[config.mk]
export PLATFORM = ihp-sg13g2
export DESIGN_NAME = apb_slave_mux
export DESIGN_NICKNAME = d
export VERILOG_FILES = /design/src/rtl/apb_slave_mux_pkg.sv /design/src/rtl/apb_slave_mux_decoder.sv /design/src/rtl/apb_slave_mux.sv
export SDC_FILE = /design/constraint.sdc
export NUM_CORES = 1
export LEC_CHECK = 0
export ABC_AREA = 0
export ABC_CLOCK_PERIOD_IN_PS = 1700
export BUFFER_PORTS_ARGS = -buffer_cell sg13g2_buf_4
export CAP_MARGIN = 40
export CORE_MARGIN = 24
export CORE_UTILIZATION = 47
export DETAILED_ROUTE_END_ITERATION = 16
export MAX_ROUTING_LAYER = Metal4
export PLACE_DENSITY = 0.82
export SLEW_MARGIN = 10
export SYNTH_ARGS = -nofsm -noshare
export SYNTH_HDL_FRONTEND = slang
export SYNTH_SLANG_ARGS = --single-unit
export TNS_END_PERCENT = 50
[constraint.sdc]
create_clock -name axi_aclk -period 1.7 [get_ports axi_aclk]
set_input_delay 0.17 -clock axi_aclk [delete_from_list [all_inputs] [get_ports axi_aclk]]
set_output_delay 0.17 -clock axi_aclk [all_outputs]
set_load 0.01 [all_outputs]
[src/rtl/apb_slave_mux_pkg.sv]
// Shared definitions for the APB slave mux: FSM states, the read data returned on
// an unmapped or timed-out access, and a constant-width helper.
package apb_slave_mux_pkg;

    typedef enum logic [1:0] {
        IDLE,
        SETUP,
        ACCESS,
        RESP
    } state_e;

    localparam int unsigned MISS_RDATA = 0;

    function automatic int clog2(input int value);
        int r;
        r = 0;
        for (int i = 0; i < 31; i++) begin
            if ((1 << i) < value) r = i + 1;
        end
        return r;
    endfunction

endpackage

[src/rtl/apb_slave_mux_decoder.sv]
// Combinational APB address decoder: splits the mapped window into 2**SLAVE_ADDR_BITS
// regions and reports the region index plus whether it lands on an existing slave.
module apb_addr_decoder #(
    parameter int                    ADDR_WIDTH      = 32,
    parameter int                    NUM_SLAVES      = 4,
    parameter logic [ADDR_WIDTH-1:0] BASE_ADDR       = '0,
    parameter int                    SLAVE_ADDR_BITS = 12,
    parameter int                    IDX_W           = 2
) (
    input  logic [ADDR_WIDTH-1:0] paddr_i,
    output logic [IDX_W-1:0]      idx_o,
    output logic                  hit_o
);

    logic [ADDR_WIDTH-1:0] offset;
    logic [ADDR_WIDTH-1:0] region;

    assign offset = paddr_i - BASE_ADDR;
    assign region = offset >> SLAVE_ADDR_BITS;
    assign idx_o  = region[IDX_W-1:0];
    // Below-base addresses would wrap the subtraction, so they are rejected first.
    assign hit_o  = (paddr_i >= BASE_ADDR) && (region < ADDR_WIDTH'(NUM_SLAVES));

endmodule

[src/rtl/apb_slave_mux.sv]
// Fans one APB master port out to NUM_SLAVES peripherals; transfers take SETUP+ACCESS+wait states, response held until the master completes.
// Unmapped addresses answer PSLVERR after one cycle; define APB_SLAVE_MUX_TIMEOUT_EN to bound the ACCESS phase.
module apb_slave_mux
    import apb_slave_mux_pkg::*;
#(
    parameter int                    ADDR_WIDTH      = 32,
    parameter int                    DATA_WIDTH      = 32,
    parameter int                    NUM_SLAVES      = 4,
    parameter logic [ADDR_WIDTH-1:0] BASE_ADDR       = '0,
`ifdef APB_SLAVE_MUX_TIMEOUT_EN
    parameter int                    TIMEOUT_CYCLES  = 256,
`endif
    parameter int                    SLAVE_ADDR_BITS = 12
) (
    input  logic                             axi_aclk,
    input  logic                             axi_areset,
    input  logic                             s_psel,
    input  logic                             s_penable,
    input  logic                             s_pwrite,
    input  logic [ADDR_WIDTH-1:0]            s_paddr,
    input  logic [DATA_WIDTH-1:0]            s_pwdata,
    output logic [DATA_WIDTH-1:0]            s_prdata,
    output logic                             s_pready,
    output logic                             s_pslverr,
    output logic [NUM_SLAVES-1:0]            m_psel,
    output logic                             m_penable,
    output logic                             m_pwrite,
    output logic [ADDR_WIDTH-1:0]            m_paddr,
    output logic [DATA_WIDTH-1:0]            m_pwdata,
    input  logic [NUM_SLAVES*DATA_WIDTH-1:0] m_prdata,
    input  logic [NUM_SLAVES-1:0]            m_pready,
    input  logic [NUM_SLAVES-1:0]            m_pslverr
);

    localparam int IDX_W = (NUM_SLAVES > 1) ? clog2(NUM_SLAVES) : 1;

    state_e                  state_q, state_d;
    logic [IDX_W-1:0]        idx_q, idx_d;
    logic [NUM_SLAVES-1:0]   m_psel_q, m_psel_d;
    logic                    m_penable_q, m_penable_d;
    logic                    m_pwrite_q, m_pwrite_d;
    logic [ADDR_WIDTH-1:0]   m_paddr_q, m_paddr_d;
    logic [DATA_WIDTH-1:0]   m_pwdata_q, m_pwdata_d;
    logic [DATA_WIDTH-1:0]   s_prdata_q, s_prdata_d;
    logic                    s_pready_q, s_pready_d;
    logic                    s_pslverr_q, s_pslverr_d;

    logic [IDX_W-1:0]        dec_idx;
    logic                    dec_hit;
    logic [NUM_SLAVES-1:0]   sel_oh;
    logic [DATA_WIDTH-1:0]   slv_rdata;
    logic                    slv_ready;
    logic                    slv_err;

`ifdef APB_SLAVE_MUX_TIMEOUT_EN
    localparam int CNT_W = (clog2(TIMEOUT_CYCLES) > 0) ? clog2(TIMEOUT_CYCLES) : 1;
    logic [CNT_W-1:0]        cnt_q, cnt_d;
`endif

    apb_addr_decoder #(
        .ADDR_WIDTH      (ADDR_WIDTH),
        .NUM_SLAVES      (NUM_SLAVES),
        .BASE_ADDR       (BASE_ADDR),
        .SLAVE_ADDR_BITS (SLAVE_ADDR_BITS),
        .IDX_W           (IDX_W)
    ) u_decoder (
        .paddr_i (s_paddr),
        .idx_o   (dec_idx),
        .hit_o   (dec_hit)
    );

    always_comb begin
        sel_oh = '0;
        for (int i = 0; i < NUM_SLAVES; i++) begin
            sel_oh[i] = (idx_q == IDX_W'(i));
        end
    end

    assign slv_rdata = m_prdata[int'(idx_q)*DATA_WIDTH +: DATA_WIDTH];
    assign slv_ready = m_pready[idx_q];
    assign slv_err   = m_pslverr[idx_q];

    always_comb begin
        state_d     = state_q;
        idx_d       = idx_q;
        m_psel_d    = m_psel_q;
        m_penable_d = m_penable_q;
        m_pwrite_d  = m_pwrite_q;
        m_paddr_d   = m_paddr_q;
        m_pwdata_d  = m_pwdata_q;
        s_prdata_d  = s_prdata_q;
        s_pready_d  = s_pready_q;
        s_pslverr_d = s_pslverr_q;
`ifdef APB_SLAVE_MUX_TIMEOUT_EN
        cnt_d       = cnt_q;
`endif
        case (state_q)
            IDLE: begin
                m_psel_d    = '0;
                m_penable_d = 1'b0;
                s_pready_d  = 1'b0;
                if (s_psel) begin
                    idx_d      = dec_idx;
                    m_pwrite_d = s_pwrite;
                    m_paddr_d  = s_paddr;
                    m_pwdata_d = s_pwdata;
                    if (dec_hit) begin
                        state_d = SETUP;
                    end else begin
                        state_d     = RESP;
                        s_prdata_d  = DATA_WIDTH'(MISS_RDATA);
                        s_pslverr_d = 1'b1;
                    end
                end
            end
            SETUP: begin
                m_psel_d    = sel_oh;
                m_penable_d = 1'b0;
                state_d     = ACCESS;
`ifdef APB_SLAVE_MUX_TIMEOUT_EN
                cnt_d       = '0;
`endif
            end
            ACCESS: begin
                m_psel_d    = sel_oh;
                m_penable_d = 1'b1;
                // The slave only sees PENABLE once m_penable_q is up, so pready counts from then.
                if (m_penable_q && slv_ready) begin
                    m_psel_d    = '0;
                    m_penable_d = 1'b0;
                    s_prdata_d  = m_pwrite_q ? '0 : slv_rdata;
                    s_pslverr_d = slv_err;
                    s_pready_d  = 1'b1;
                    state_d     = RESP;
                end
`ifdef APB_SLAVE_MUX_TIMEOUT_EN
                else if (m_penable_q) begin
                    if (cnt_q == CNT_W'(TIMEOUT_CYCLES - 1)) begin
                        m_psel_d    = '0;
                        m_penable_d = 1'b0;
                        s_prdata_d  = DATA_WIDTH'(MISS_RDATA);
                        s_pslverr_d = 1'b1;
                        s_pready_d  = 1'b1;
                        state_d     = RESP;
                    end else begin
                        cnt_d = cnt_q + 1'b1;
                    end
                end
`endif
            end
            RESP: begin
                s_pready_d = 1'b1;
                if (!s_psel || (s_penable && s_pready_q)) begin
                    s_pready_d = 1'b0;
                    state_d    = IDLE;
                end
            end
            default: state_d = IDLE;
        endcase
    end

    always_ff @(posedge axi_aclk) begin
        if (axi_areset) begin
            state_q     <= IDLE;
            idx_q       <= '0;
            m_psel_q    <= '0;
            m_penable_q <= 1'b0;
            m_pwrite_q  <= 1'b0;
            m_paddr_q   <= '0;
            m_pwdata_q  <= '0;
            s_prdata_q  <= '0;
            s_pready_q  <= 1'b0;
            s_pslverr_q <= 1'b0;
`ifdef APB_SLAVE_MUX_TIMEOUT_EN
            cnt_q       <= '0;
`endif
        end else begin
            state_q     <= state_d;
            idx_q       <= idx_d;
            m_psel_q    <= m_psel_d;
            m_penable_q <= m_penable_d;
            m_pwrite_q  <= m_pwrite_d;
            m_paddr_q   <= m_paddr_d;
            m_pwdata_q  <= m_pwdata_d;
            s_prdata_q  <= s_prdata_d;
            s_pready_q  <= s_pready_d;
            s_pslverr_q <= s_pslverr_d;
`ifdef APB_SLAVE_MUX_TIMEOUT_EN
            cnt_q       <= cnt_d;
`endif
        end
    end

    assign m_psel    = m_psel_q;
    assign m_penable = m_penable_q;
    assign m_pwrite  = m_pwrite_q;
    assign m_paddr   = m_paddr_q;
    assign m_pwdata  = m_pwdata_q;
    assign s_prdata  = s_prdata_q;
    assign s_pready  = s_pready_q;
    assign s_pslverr = s_pslverr_q;

endmodule

## Word-level counts from Yosys, hierarchy flattened

Cells that the tools add are included.

| operators by class | value |
|---|---|
| $lt $le $gt $ge | 2 |
| equal/unequal tests | 10 |
| shift-type cells | 1 |
| mux-type cells | 25 |
| reductions and logical operators | 15 |

Operators by type and width:

| kind | count |
|---|---|
| two-way mux 32 bit | 4 |
| indexed part select 128 x 8 -> 32 bit | 1 |
| one-hot mux 32 bit (2 select lines) | 1 |
| less-than comparator 20 x 3 -> 1 bit, second input constant | 1 |
| one-hot mux 4 bit (3 select lines) | 1 |
| equality test 2 bit, second input constant | 4 |
| two-way mux 1 bit | 8 |
| two-way mux 2 bit | 4 |
| != test 2 bit, second input constant | 4 |
| one-hot mux 2 bit (4 select lines) | 1 |
| nonzero test 3 bit | 2 |
| binary-select mux 1 bit (select 2 bit) | 2 |
| equality test 2 x 1 -> 1 bit, second input constant | 2 |
| logical NOT 2 bit | 2 |
| two-way mux 4 bit | 1 |
| one-hot mux 1 bit (2 select lines) | 2 |
| AND reduction 2 bit | 2 |
| AND reduction 4 bit | 1 |
| nonzero test 2 bit | 2 |
| less-than comparator 2 x 3 -> 1 bit, second input constant | 1 |
| one-hot mux 1 bit (3 select lines) | 1 |
| AND reduction 3 bit | 1 |
| logical AND 1 bit | 2 |
| OR reduction 2 bit | 1 |
| 2 further kinds | 2 |

| word-level totals | value |
|---|---|
| register bits | 108 |
| input bits | 205 |
| word-level logic and storage cells | 63 |

## Longest topological paths before layout

Gate-level depths: netlist of the first run.

| depth | value |
|---|---|
| depth after elaboration | 5 |
| mapped depth | 8 |

## Cells and area by module

Synthesis of the first run repeated with hierarchy kept, for this count alone.

| unflattened totals | value |
|---|---|
| cell total of the unflattened synthesis | 546 |
| area total of the unflattened synthesis | 10,419.9 µm² |

Modules (own cells, without submodules):

| module | instances | cells each | area an instance (µm²) | sequential area each (µm²) |
|---|---|---|---|---|
| apb_slave_mux | 1 | 538 | 10,294.7 | 5,290.8 |
| apb_addr_decoder | 1 | 8 | 125.2 | 0.0 |

## Least setup slack after synthesis of the first run

Ideal clock, no wire load.

| timing | value |
|---|---|
| kind | register to register |
| start point | register, netlist name m_paddr[13] |
| end point | register s_prdata_q[30], in the netlist s_prdata[30] |
| setup time | 0.130 ns |
| arrival | 1.196 ns |
| path slack | 0.374 ns |
| cell stages (with the launch flop) | 8 |
| period minus slack after synthesis | 1.326 ns |
| path through | dfrbpq_1 -> buf_16 -> mux4_1 -> nand4_1 -> nor3_2 -> buf_8 -> nand2_2 -> o21ai_1 |

RTL lines:

| item | line | source |
|---|---|---|
| to (signal assigned) | apb_slave_mux.sv:185 | `s_prdata_q <= s_prdata_d;` |
| to (decl) | apb_slave_mux.sv:44 | `logic [DATA_WIDTH-1:0] s_prdata_q, s_prdata_d;` |

## Worst setup path in the final report of the first run

| timing | value |
|---|---|
| start point | register idx_q[0] |
| end point | register s_pslverr_q, in the netlist s_pslverr |

| between the ends | value |
|---|---|
| longest elaborated chain between the ends | 5 |

RTL lines:

| item | line | source |
|---|---|---|
| from (decl) | apb_slave_mux.sv:38 | `logic [IDX_W-1:0] idx_q, idx_d;` |
| from (signal assigned) | apb_slave_mux.sv:179 | `idx_q <= idx_d;` |
| binary-select mux 1 bit (select 2 bit) | apb_slave_mux.sv:80 | `assign slv_ready = m_pready[idx_q];` |
| two-way mux 1 bit (implied by the code) | apb_slave_mux.sv:80 |  |
| logical AND 1 bit | apb_slave_mux.sv:128 | `if (m_penable_q && slv_ready) begin` |
| != test 2 bit (no line) | -- |  |
| AND reduction 4 bit (no line) | -- |  |
| to (signal assigned) | apb_slave_mux.sv:187 | `s_pslverr_q <= s_pslverr_d;` |
| to (decl) | apb_slave_mux.sv:46 | `logic s_pslverr_q, s_pslverr_d;` |

Parallel ways exist; a longest one is shown, timed or not. The select of a mux whose other input is x is not followed.
A chain may end at the register's enable or synchronous reset.

==> results of run 1 <==
==> through the flow <==
stage	hold WS (ns)	util, %	total power (W)	setup slack, ns
final	0.0435	79.0	0.00679	0.159
after global routing	0.0274	79.0	0.00700	0.0239
after CTS	0.0300	78.8	0.00681	0.106
after detailed placement	0.285	74.9	0.00469	0.122
after global placement	0.279	74.9	0.00466	0.166
after floorplan	0.276	-	0.00412	0.374
==> layout by cell type, fill, tap and decap left out <==
cell type / n
xor2_1: 1
a22oi_1: 1
dfrbpq_1: 106
buf_4: 308
nand2_1: 137
or3_1: 1
buf_1: 58
nand4_1: 1
nand2_2: 30
and4_1: 1
nor2_1: 5
tiehi: 106
buf_8: 4
nor3_2: 1
inv_1: 11
nand2b_1: 32
o21ai_1: 35
buf_2: 3
nor4_1: 6
and2_1: 2
a21oi_1: 71
nand3_1: 2
buf_16: 16
nor2b_1: 1
a221oi_1: 2
mux4_1: 34
nor3_1: 5
a21o_1: 2
==> logic make-up after synthesis <==
logic type / after synthesis / synth area share (%)
AOI/OAI and AO/OA: 111 / 10.4
xor gates and xnor gates: 1 / 0.148
buffers and inverters: 49 / 4.46
DFF: 106 / 52.8
muxes: 34 / 13.2
other: 1 / 0.0738
and+or+nand+nor: 224 / 18.9
==> sequential cells by signal, indices dropped and copies added, names as in the netlist <==
register,flops
m_penable,1
idx_q,1
m_psel,4
s_pslverr,1
s_pready,1
m_pwdata,32
m_paddr,31
m_pwrite,1
s_prdata,32
state_q,2
==> metal layers <==
layer	wire length, um	GRT usage [%]	vias to the layer above	part of all wire, %
Metal5	0	-	-	0
Metal4	440	0.266	0	1.5
Metal3	14800	18.3	86	49
Metal2	14900	24.7	2283	49
Metal1	-	-	2733	-
==> layout make-up <==
type / instances / area (um^2) / area share (%)
flip-flops and latches: 106 / 5190 / 32.5
repair buffers: 372 / 4990 / 31.3
multi-input cells: 370 / 4190 / 26.3
tie cells: 106 / 769 / 4.82
clock buffers: 17 / 749 / 4.70
clock inverters: 6 / 32.7 / 0.205
inverters: 5 / 27.2 / 0.171
==> worst min-delay path by stage <==
stage | start | to | slack [ns] | cells after the start
final | s_paddr[5] | m_paddr[5]$_SDFFE_PP0P_ | 0.04 | 3
after global routing | s_paddr[10] | m_paddr[10]$_SDFFE_PP0P_ | 0.03 | 3
after CTS | s_pwdata[24] | m_pwdata[24]$_SDFFE_PP0P_ | 0.03 | 3
after detailed placement | m_psel[0]$_SDFFE_PP0P_ | m_psel[0]$_SDFFE_PP0P_ | 0.28 | 2
after global placement | m_psel[0]$_SDFFE_PP0P_ | m_psel[0]$_SDFFE_PP0P_ | 0.28 | 2
after floorplan | s_paddr[12] | idx_q[0]$_SDFFE_PP0P_ | 0.28 | 2
==> repair_timing <==
action,4_1_cts,5_1_grt
setup endpoints to repair,0,19
setup buffers,0,4
hold buffers,0,0
==> cells in the mapped netlist, drive strengths merged <==
| library cell | count |
|---|---|
| a22oi | 1 |
| nor4 | 6 |
| nor3 | 6 |
| nand2b | 32 |
| a221oi | 2 |
| nand3 | 2 |
| buf | 44 |
| and4 | 1 |
| nand4 | 1 |
| dfrbpq | 106 |
| and2 | 2 |
| nand2 | 167 |
| o21ai | 35 |
| or3 | 1 |
| xor2 | 1 |
| nor2 | 5 |
| inv | 5 |
| nor2b | 1 |
| mux4 | 34 |
| tiehi | 1 |
| a21o | 2 |
| a21oi | 71 |
==> critical path, cell delays in order (launching register included) <==
cell,delay (ns)
dfrbpq_1,0.21
buf_1,0.25
buf_1,0.26
buf_1,0.28
mux4_1,0.31
nor2_1,0.06
nor3_1,0.05
==> power groups by stage <==
stage          Combinational [W]  Clock (W)  Sequential, W
3_3_place_gp             0.00102          0        0.00365
4_1_cts                  0.00104    0.00215        0.00362
2_1_floorplan           0.000465          0        0.00366
5_1_grt                  0.00113    0.00224        0.00363
6_report                 0.00105    0.00212        0.00362
3_5_place_dp             0.00104          0        0.00365
==> key figures, run 1 <==
Clocking
  • Clock latency on the worst-skew pair: 0.29 ns
  • Inserted Clock Buffers: 17
  • CTS root buf: buf_8
  • CTS resizes: 0
  • Clock sink total: 106
  • CTS tree: built
  • Htree depth: 4
  • Clock tree buffer depth: 2
  • Clock slew at reported path FFs: 0.03 ns

Final layout
  • Area delta synth->final: 62.3%
  • Fin area: 16000 um^2
  • Diodes inserted: 0
  • Final std cells w/o fill: 982
  • Final nets: 1183
  • Layout cell share with drive strength beyond 1: 36.9%
  • Fill count: 780

Critical path
  • CP Max Fanout: 8
  • R2R Path End: s_pslverr$_SDFFE_PP0P_
  • Launch point of the worst reg-to-reg path: idx_q[0]$_SDFFE_PP0P_
  • Setup crit start kind: flip-flop
  • Worst Setup SP: idx_q[0]$_SDFFE_PP0P_
  • Endpoint type of the worst setup path: flip-flop
  • Worst path arrival time: 1.71 ns
  • R2r worst-path depth: 6
  • Worst EP required: 1.87 ns
  • Slack of the worst reg-to-reg path: 0.16 ns
  • Critical Path Sink: s_pslverr$_SDFFE_PP0P_
  • Critical path class: flip-flop to flip-flop

Floorplan
  • Die width: 193 um
  • Die Area: 37100 um^2
  • Die height: 193 um
  • Ports: 309
  • Tap cells: 0
  • Initial Utilization: 48.7%
  • Total core area: 20200 um^2
  • Row count: 37

STA
  • Fin crit share: 90.7%
  • Final hold vios: 0
  • Final setup TNS: 0 ns
  • Unrepaired setup endpoints after global routing: no
  • Worst slew margin: 83.3%
  • Max-slew violations: 0
  • Measured slew at the worst slew-check pin: 0.419 ns
  • Fin Clk Skew: 0.00302 ns
  • Fmax: 649 MHz
  • Final min period: 1.54 ns
  • Pins over their fanout limit: 1
  • Final setup viols: 0

GRT
  • Total track usage: 14.8%
  • Initial antenna violation count: 0
  • Pin count of the biggest net entering global routing: 17
  • Number of global-route vias before repair: 5608
  • Global-route wire length before repair: 43100 um
  • GRT Residual Overflow: 0

Power and ir drop
  • Clk network pwr share: 31.2%
  • Sw Ratio: 17.9%
  • P_sw: 0.00121 W
  • Comb power frac: 15.4%
  • Pwr/cell area: 425 nW/um^2
  • Part of the power in registers: 53.3%
  • Peak supply drop: 0.00951 V
  • Internal power contribution: 0.00557 W
  • Leakage power figure: 420 nW

Synthesis
  • Post-synthesis cell type count: 27
  • Cell count after synthesis: 526
  • Synth Warn #: 1
  • Cell Area, Synth: 9830 um^2
  • Yosys reg bits: 106
  • Area leader, netlist: dfrbpq_1
  • Sequential fraction of the synthesis area: 52.8%
  • Top cell type's share of synthesized area: 52.8%
  • Syn Area/Cell: 18.7 um^2
  • Synth top area cells: dfrbpq_1 (53%), mux4_1 (13%), nand2_1 (10%)

Drt
  • Final wirelength: 30100 um
  • Vias/cell: 5.20
  • WL per Instance: 30.6 um
  • Initial DRC count: 355
  • Final ANT Viol Nets: 0
  • Routed vias: 5102
  • DRT Pass-1 Iters: 5
  • Residual DRC: 0

Place
  • Final GP Congestion: 0.813
  • Cell Area, Placed: 15100 um^2
  • Final HPWL DP: 26200 um
  • PortBufs: 308
  • Placed Cells: 955

Worst hold path
  • Worst hold path type: input pin to flip-flop

Job
  • Max cap viols: 0

Run status
  • Status: complete, but fails checks
  • Failing checks: max-fanout violations
Power figures use the tool's default switching activity.
==> run 2, diff against run 1 <==
Settings changed: CELL_PAD_IN_SITES_DETAIL_PLACEMENT from default to 0, CELL_PAD_IN_SITES_GLOBAL_PLACEMENT from default to 1, CORE_UTILIZATION 47 to 30, GPL_TIMING_DRIVEN from default to 0, PLACE_DENSITY 0.82 to default, PLACE_DENSITY_LB_ADDON from default to 0.1.
==> key figures, run 2 (synthesized netlist as in run 1, its figures left out) <==
Run status
  • Status: complete, but fails checks
  • Failing checks: max-fanout violations

Drt
  • Routed wl Metal4: 283 um (-36%)
  • Routed vias: 5082 (-0.39%)
  • Final ANT Viol Nets: 0 (unchanged)
  • Vias/cell: 5.04 (-3.0%)
  • Top layer in use: Metal4
  • Initial DRC count: 170 (-52%)
  • Metal2 WL: 16000 um (+7.9%)
  • Residual DRC: 0 (unchanged)
  • Wire length on Metal3: 15300 um (+3.9%)
  • Final wirelength: 31700 um (+5.3%)
  • DRT Pass-1 Iters: 4 (-1)
  • WL per Instance: 31.4 um (+2.6%)

Power and ir drop
  • Clk network pwr share: 31.3% (about the same)
  • P_sw: 0.00125 W (+3.0%)
  • Peak supply drop: 0.0169 V (+77%)
  • Comb power frac: 16.0% (+0.6 points)
  • Part of the power in registers: 52.7% (-0.6 points)
  • Internal power contribution: 0.00561 W (+0.59%)
  • Pwr/cell area: 422 nW/um^2 (-0.76%)
  • Total power: 0.00686 W (+1.0%)
  • Sw Ratio: 18.2% (+0.35 points)
  • Leakage power figure: 1130 nW (+170%)

Final layout
  • Layout cell share with drive strength beyond 1: 37.4% (+0.54 points)
  • Diodes inserted: 0 (unchanged)
  • Area delta synth->final: 65.2%
  • Final std cells w/o fill: 1008 (+2.6%)
  • Final nets: 1209 (+2.2%)
  • Fin area: 16200 um^2 (+1.8%)
  • Most frequent cells in the layout: buf_4 (312), nand2_1 (137), tiehi (106), dfrbpq_1 (105), a21oi_1 (71)
  • Most common cell after layout, fill and taps aside: buf_4
  • Fill count: 1828 (+130%)

Place
  • Final GP Congestion: 0.793 (-2.5%)
  • PortBufs: 307 (-0.32%)
  • Final HPWL DP: 27900 um (+6.3%)
  • Cell Area, Placed: 15300 um^2 (+1.3%)
  • Placed Cells: 977 (+2.3%)

Critical path
  • Largest stage delay on the critical path: 0.24 ns (-0.07 ns)
  • Endpoint type of the worst setup path: flip-flop
  • Worst path arrival time: 1.74 ns (+0.03 ns)
  • CP Cell Sequence: buf_16, buf_4, mux4_1, buf_1, nand4_1, nor3_2, buf_8, buf_8, buf_2, nand2_2, o21ai_1
  • Setup crit start kind: flip-flop
  • Slowest CP cell: mux4_1
  • Critical path class: flip-flop to flip-flop
  • Dominant cell type by count on the critical path: buf_8
  • Worst EP required: 1.87 ns (about the same)
  • Bufs and invs on worst path: 6 (+3)
  • CP Max Fanout: 8 (unchanged)
  • Delay-heaviest family, CP: buffers and inverters

Floorplan
  • Die width: 229 um (+19%)
  • Tap cells: 0 (unchanged)
  • Row count: 47 (+27%)
  • Total core area: 32100 um^2 (+59%)
  • Initial Utilization: 30.6% (-18 points)
  • Ports: 309 (unchanged)
  • Die height: 229 um (+19%)
  • Die Area: 52500 um^2 (+41%)

Clocking
  • Inserted Clock Buffers: 17 (unchanged)
  • CTS root buf: buf_8
  • CTS tree: built
  • Clock sink total: 106 (unchanged)
  • Clock slew at reported path FFs: 0.03 ns (about the same)
  • Clock latency on the worst-skew pair: 0.30 ns (about the same)
  • Htree depth: 4 (unchanged)
  • Clock tree buffer depth: 2 (unchanged)

GRT
  • Total track usage: 11.0% (-3.7 points)
  • Number of global-route vias before repair: 5685 (+1.4%)
  • GRT Residual Overflow: 0 (unchanged)
  • Initial antenna violation count: 0 (unchanged)
  • Global-route wire length before repair: 44700 um (+3.5%)
  • Pin count of the biggest net entering global routing: 17 (unchanged)

STA
  • Measured slew at the worst slew-check pin: 0.268 ns (-0.150 ns)
  • Final setup viols: 0 (unchanged)
  • Fin Hold WS: 0.0380 ns (-0.00551 ns)
  • Fin crit share: 92.2% (+1.5 points)
  • Max-slew violations: 0 (unchanged)
  • Unrepaired setup endpoints after global routing: no
  • Pins over their fanout limit: 1 (unchanged)
  • Final hold vios: 0 (unchanged)
  • Final min period: 1.57 ns (+0.0256 ns)
  • Worst slew margin: 89.3% (+6.0 points)
  • Fin Clk Skew: 0.00282 ns (-0.000197 ns)
  • Fmax: 638 MHz (-1.6%)

Job
  • Max cap viols: 0 (unchanged)

Worst hold path
  • Worst hold path type: input pin to flip-flop
## run 2: cell types whose count changed in the layout (fill, tap and decap cells not counted), sizes merged
cell	previous run	this run
buf	389	415
## run 2: stage by stage
| stage | setup slack [ns] | setup TNS [ns] | util, % |
|---|---|---|---|
| global route | 0.0323 | 0 | 50.5 |
| finish | 0.133 | 0 | 50.5 |
| floorplan | 0.374 | 0 | - |
| global placement | 0.0893 | 0 | 46.8 |
| detailed placement | -0.476 | -12.16 | 47.7 |
| CTS | 0.00397 | 0 | 50.4 |
## run 2: metal layers
metal,global-route usage [%],vias up
Metal5,-,-
Metal4,0,0
Metal3,13.8,38
Metal2,18.6,2259
Metal1,-,2785
## run 2: repair_timing
item                       in CTS  in global routing
hold buffers                    0                  0
setup buffers                   5                  3
setup endpoints to repair      32                 58
hold endpoints to repair        0                  0
resized for setup               9                 10
pin swaps                       2                  0
## run 2: final timing paths
kind	startpoint	endpoint	slack, ns	depth (start not counted)
worst min-delay path	s_pwdata[31]	m_pwdata[31]$_SDFFE_PP0P_	0.04	3
worst max-delay path	m_paddr[13]$_SDFFE_PP0P_	s_prdata[23]$_SDFFE_PP0P_	0.13	11
worst min register to register	m_psel[1]$_SDFFE_PP0P_	m_psel[1]$_SDFFE_PP0P_	0.29	2
worst max register to register	m_paddr[13]$_SDFFE_PP0P_	s_prdata[23]$_SDFFE_PP0P_	0.13	11
## run 2: power groups by stage
stage | sequential, W | clock (W) | combinational, W
after global placement | 0.00364 | 0 | 0.00103
after CTS | 0.00361 | 0.00221 | 0.00110
final | 0.00361 | 0.00215 | 0.00110
after global routing | 0.00362 | 0.00229 | 0.00120
after detailed placement | 0.00364 | 0 | 0.00109
after floorplan | 0.00366 | 0 | 0.000465
## run 2: cell type report
type	count	area, um^2	area share [%]
Buffer	44	414	2.55
Clock buffer	17	749	4.61
Clock inverter	6	32.7	0.201
Inverter	5	27.2	0.168
Multi-Input combinational cell	370	4190	25.8
Sequential cell	106	5190	32.0
Tie cell	106	769	4.74
Timing Repair Buffer	354	4860	29.9
## run 2: tightest hold or removal path, stage by stage
cell     delay, ns
buf_4         0.06
nand2_1       0.03
a21oi_1       0.05
==> run 3, diff against run 2 <==
Settings changed: CELL_PAD_IN_SITES_DETAIL_PLACEMENT 0 to 1, CELL_PAD_IN_SITES_GLOBAL_PLACEMENT 1 to 2, CORE_UTILIZATION 30 to 29, PLACE_DENSITY from default to 0.89, PLACE_DENSITY_LB_ADDON 0.1 to default, SLEW_MARGIN 10 to default.
==> key figures, run 3 (synthesized netlist as in run 1, its figures left out) <==
Drt
  • Top layer in use: Metal4
  • Routed vias: 5150 (+1.3%)
  • Initial DRC count: 202 (+19%)
  • Metal2 WL: 19500 um (+22%)
  • Routed wl Metal4: 439 um (+55%)
  • Residual DRC: 0 (unchanged)
  • Wire length on Metal3: 14200 um (-7.2%)
  • Final wirelength: 34200 um (+8.0%)
  • WL per Instance: 34.0 um (+8.3%)
  • Vias/cell: 5.12 (+1.6%)
  • DRT Pass-1 Iters: 4 (unchanged)
  • Final ANT Viol Nets: 0 (unchanged)

Power and ir drop
  • Leakage power figure: 1120 nW (-0.93%)
  • Pwr/cell area: 426 nW/um^2 (+0.84%)
  • P_sw: 0.00130 W (+4.2%)
  • Sw Ratio: 18.8% (+0.61 points)
  • Comb power frac: 16.3% (+0.3 points)
  • Peak supply drop: 0.0157 V (-6.8%)
  • Part of the power in registers: 52.2% (-0.5 points)
  • Clk network pwr share: 31.5% (+0.2 points)
  • Internal power contribution: 0.00561 W (about the same)

Floorplan
  • Die width: 232 um (+1.4%)
  • Die height: 232 um (+1.4%)
  • Initial Utilization: 29.5% (-1.1 points)
  • Tap cells: 0 (unchanged)
  • Total core area: 33400 um^2 (+3.8%)
  • Ports: 309 (unchanged)
  • Row count: 48 (+2.1%)
  • Die Area: 53900 um^2 (+2.7%)

Final layout
  • Final core occ: 48.7% (-1.8 points)
  • Layout cell share with drive strength beyond 1: 37.8% (+0.41 points)
  • Final nets: 1206 (-0.25%)
  • Most frequent cells in the layout: buf_4 (314), nand2_1 (137), tiehi (106), dfrbpq_1 (105), a21oi_1 (71)
  • Area delta synth->final: 65.1% (about the same)
  • Diodes inserted: 0 (unchanged)
  • Most common cell after layout, fill and taps aside: buf_4
  • Fin area: 16200 um^2 (about the same)
  • Final std cells w/o fill: 1005 (-0.30%)

Critical path
  • Delay-heaviest family, CP: buffers and inverters
  • Worst path arrival time: 1.71 ns (-0.03 ns)
  • Slowest CP cell: mux4_1
  • Critical path class: flip-flop to flip-flop
  • Endpoint type of the worst setup path: flip-flop
  • CP Max Fanout: 8 (unchanged)
  • Largest stage delay on the critical path: 0.25 ns (about the same)
  • CP Cell Sequence: buf_16, buf_4, mux4_1, buf_1, a21oi_1, a221oi_1, buf_2, buf_2, buf_4, o21ai_1
  • Bufs and invs on worst path: 6 (unchanged)
  • Setup crit start kind: flip-flop
  • Worst EP required: 1.87 ns (about the same)

STA
  • Pins over their fanout limit: 1 (unchanged)
  • Worst slew margin: 84.6% (-4.7 points)
  • Final setup TNS: 0 ns (unchanged)
  • Fin Hold WS: 0.0396 ns (+0.00155 ns)
  • Final setup viols: 0 (unchanged)
  • Unrepaired setup endpoints after global routing: no
  • Fin Clk Skew: 0.00305 ns (+0.000232 ns)
  • Final min period: 1.54 ns (-0.0273 ns)
  • Fin crit share: 90.6% (-1.6 points)
  • Measured slew at the worst slew-check pin: 0.386 ns (+0.118 ns)
  • Final hold vios: 0 (unchanged)
  • Max-slew violations: 0 (unchanged)
  • Fmax: 649 MHz (+1.8%)

Clocking
  • Htree depth: 4 (unchanged)
  • CTS root buf: buf_8
  • Clock latency on the worst-skew pair: 0.30 ns (about the same)
  • Inserted Clock Buffers: 17 (unchanged)
  • CTS tree: built
  • Clock sink total: 106 (unchanged)
  • Clock slew at reported path FFs: 0.03 ns (about the same)
  • Clock tree buffer depth: 2 (unchanged)
  • Hold Buf Count CTS: 0 (unchanged)

GRT
  • Global-route wire length before repair: 48400 um (+8.4%)
  • Pin count of the biggest net entering global routing: 17 (unchanged)
  • Initial antenna violation count: 0 (unchanged)
  • Total track usage: 11.5% (+0.45 points)
  • Number of global-route vias before repair: 5902 (+3.8%)
  • GRT Residual Overflow: 0 (unchanged)

Place
  • Final GP Congestion: 0.693 (-13%)
  • Placed Cells: 977 (unchanged)
  • Final HPWL DP: 29700 um (+6.6%)
  • PortBufs: 307 (unchanged)
  • Cell Area, Placed: 15300 um^2 (unchanged)

Job
  • Max cap viols: 0 (unchanged)

Run status
  • Failing checks: max-fanout violations
  • Status: complete, but fails checks

Worst hold path
  • Worst hold path type: input pin to flip-flop
==> run 3: power groups by stage <==
stage | sequential (W) | combinational, W | clock (W)
CTS | 0.00361 | 0.00114 | 0.00225
floorplan | 0.00366 | 0.000465 | 0
global route | 0.00362 | 0.00123 | 0.00234
detailed placement | 0.00364 | 0.00112 | 0
finish | 0.00361 | 0.00112 | 0.00218
global placement | 0.00364 | 0.00107 | 0
==> run 3: cell type report <==
cell class | instances | area [um^2]
Inverter | 5 | 27.2
Clock inverter | 6 | 32.7
Multi-Input combinational cell | 370 | 4190
Sequential cell | 106 | 5190
Tie cell | 106 | 769
Fill cell | 2242 | 17100
Clock buffer | 17 | 749
Timing Repair Buffer | 351 | 4850
Buffer | 44 | 419
==> run 3: metal layers <==
metal | up-vias | track usage, %
Metal5 | - | -
Metal4 | 0 | 0
Metal3 | 28 | 12.8
Metal2 | 2348 | 21.3
Metal1 | 2774 | -
==> run 3: final timing paths <==
| path | start | endpoint | slack (ns) | cells after the start |
|---|---|---|---|---|
| hold / removal | s_paddr[7] | m_paddr[7]$_SDFFE_PP0P_ | 0.04 | 3 |
| hold reg to reg | m_psel[0]$_SDFFE_PP0P_ | m_psel[0]$_SDFFE_PP0P_ | 0.29 | 2 |
| setup reg to reg | m_paddr[13]$_SDFFE_PP0P_ | s_prdata[11]$_SDFFE_PP0P_ | 0.16 | 10 |
| setup / recovery | m_paddr[13]$_SDFFE_PP0P_ | s_prdata[11]$_SDFFE_PP0P_ | 0.16 | 10 |
==> run 3: timing repair <==
item,4_1_cts,5_1_grt
gates cloned,0,0
setup endpoints to repair,33,36
hold endpoints to repair,0,0
pin swaps,2,0
setup buffers,5,0
resized for setup,13,11
==> run 3: worst register-to-register path, stage delays in order, from the launching register on <==
cell,delay (ns)
dfrbpq_2,0.21
buf_16,0.08
buf_4,0.10
mux4_1,0.25
buf_1,0.10
a21oi_1,0.06
a221oi_1,0.12
buf_2,0.16
buf_2,0.12
buf_4,0.13
o21ai_1,0.08
==> run 3: stage by stage <==
step	power (W)	setup slack, ns
finish	0.00691	0.160
global route	0.00719	0.0321
CTS	0.00700	0.00861
detailed placement	0.00476	-0.526
global placement	0.00470	0.0706
floorplan	0.00412	0.374
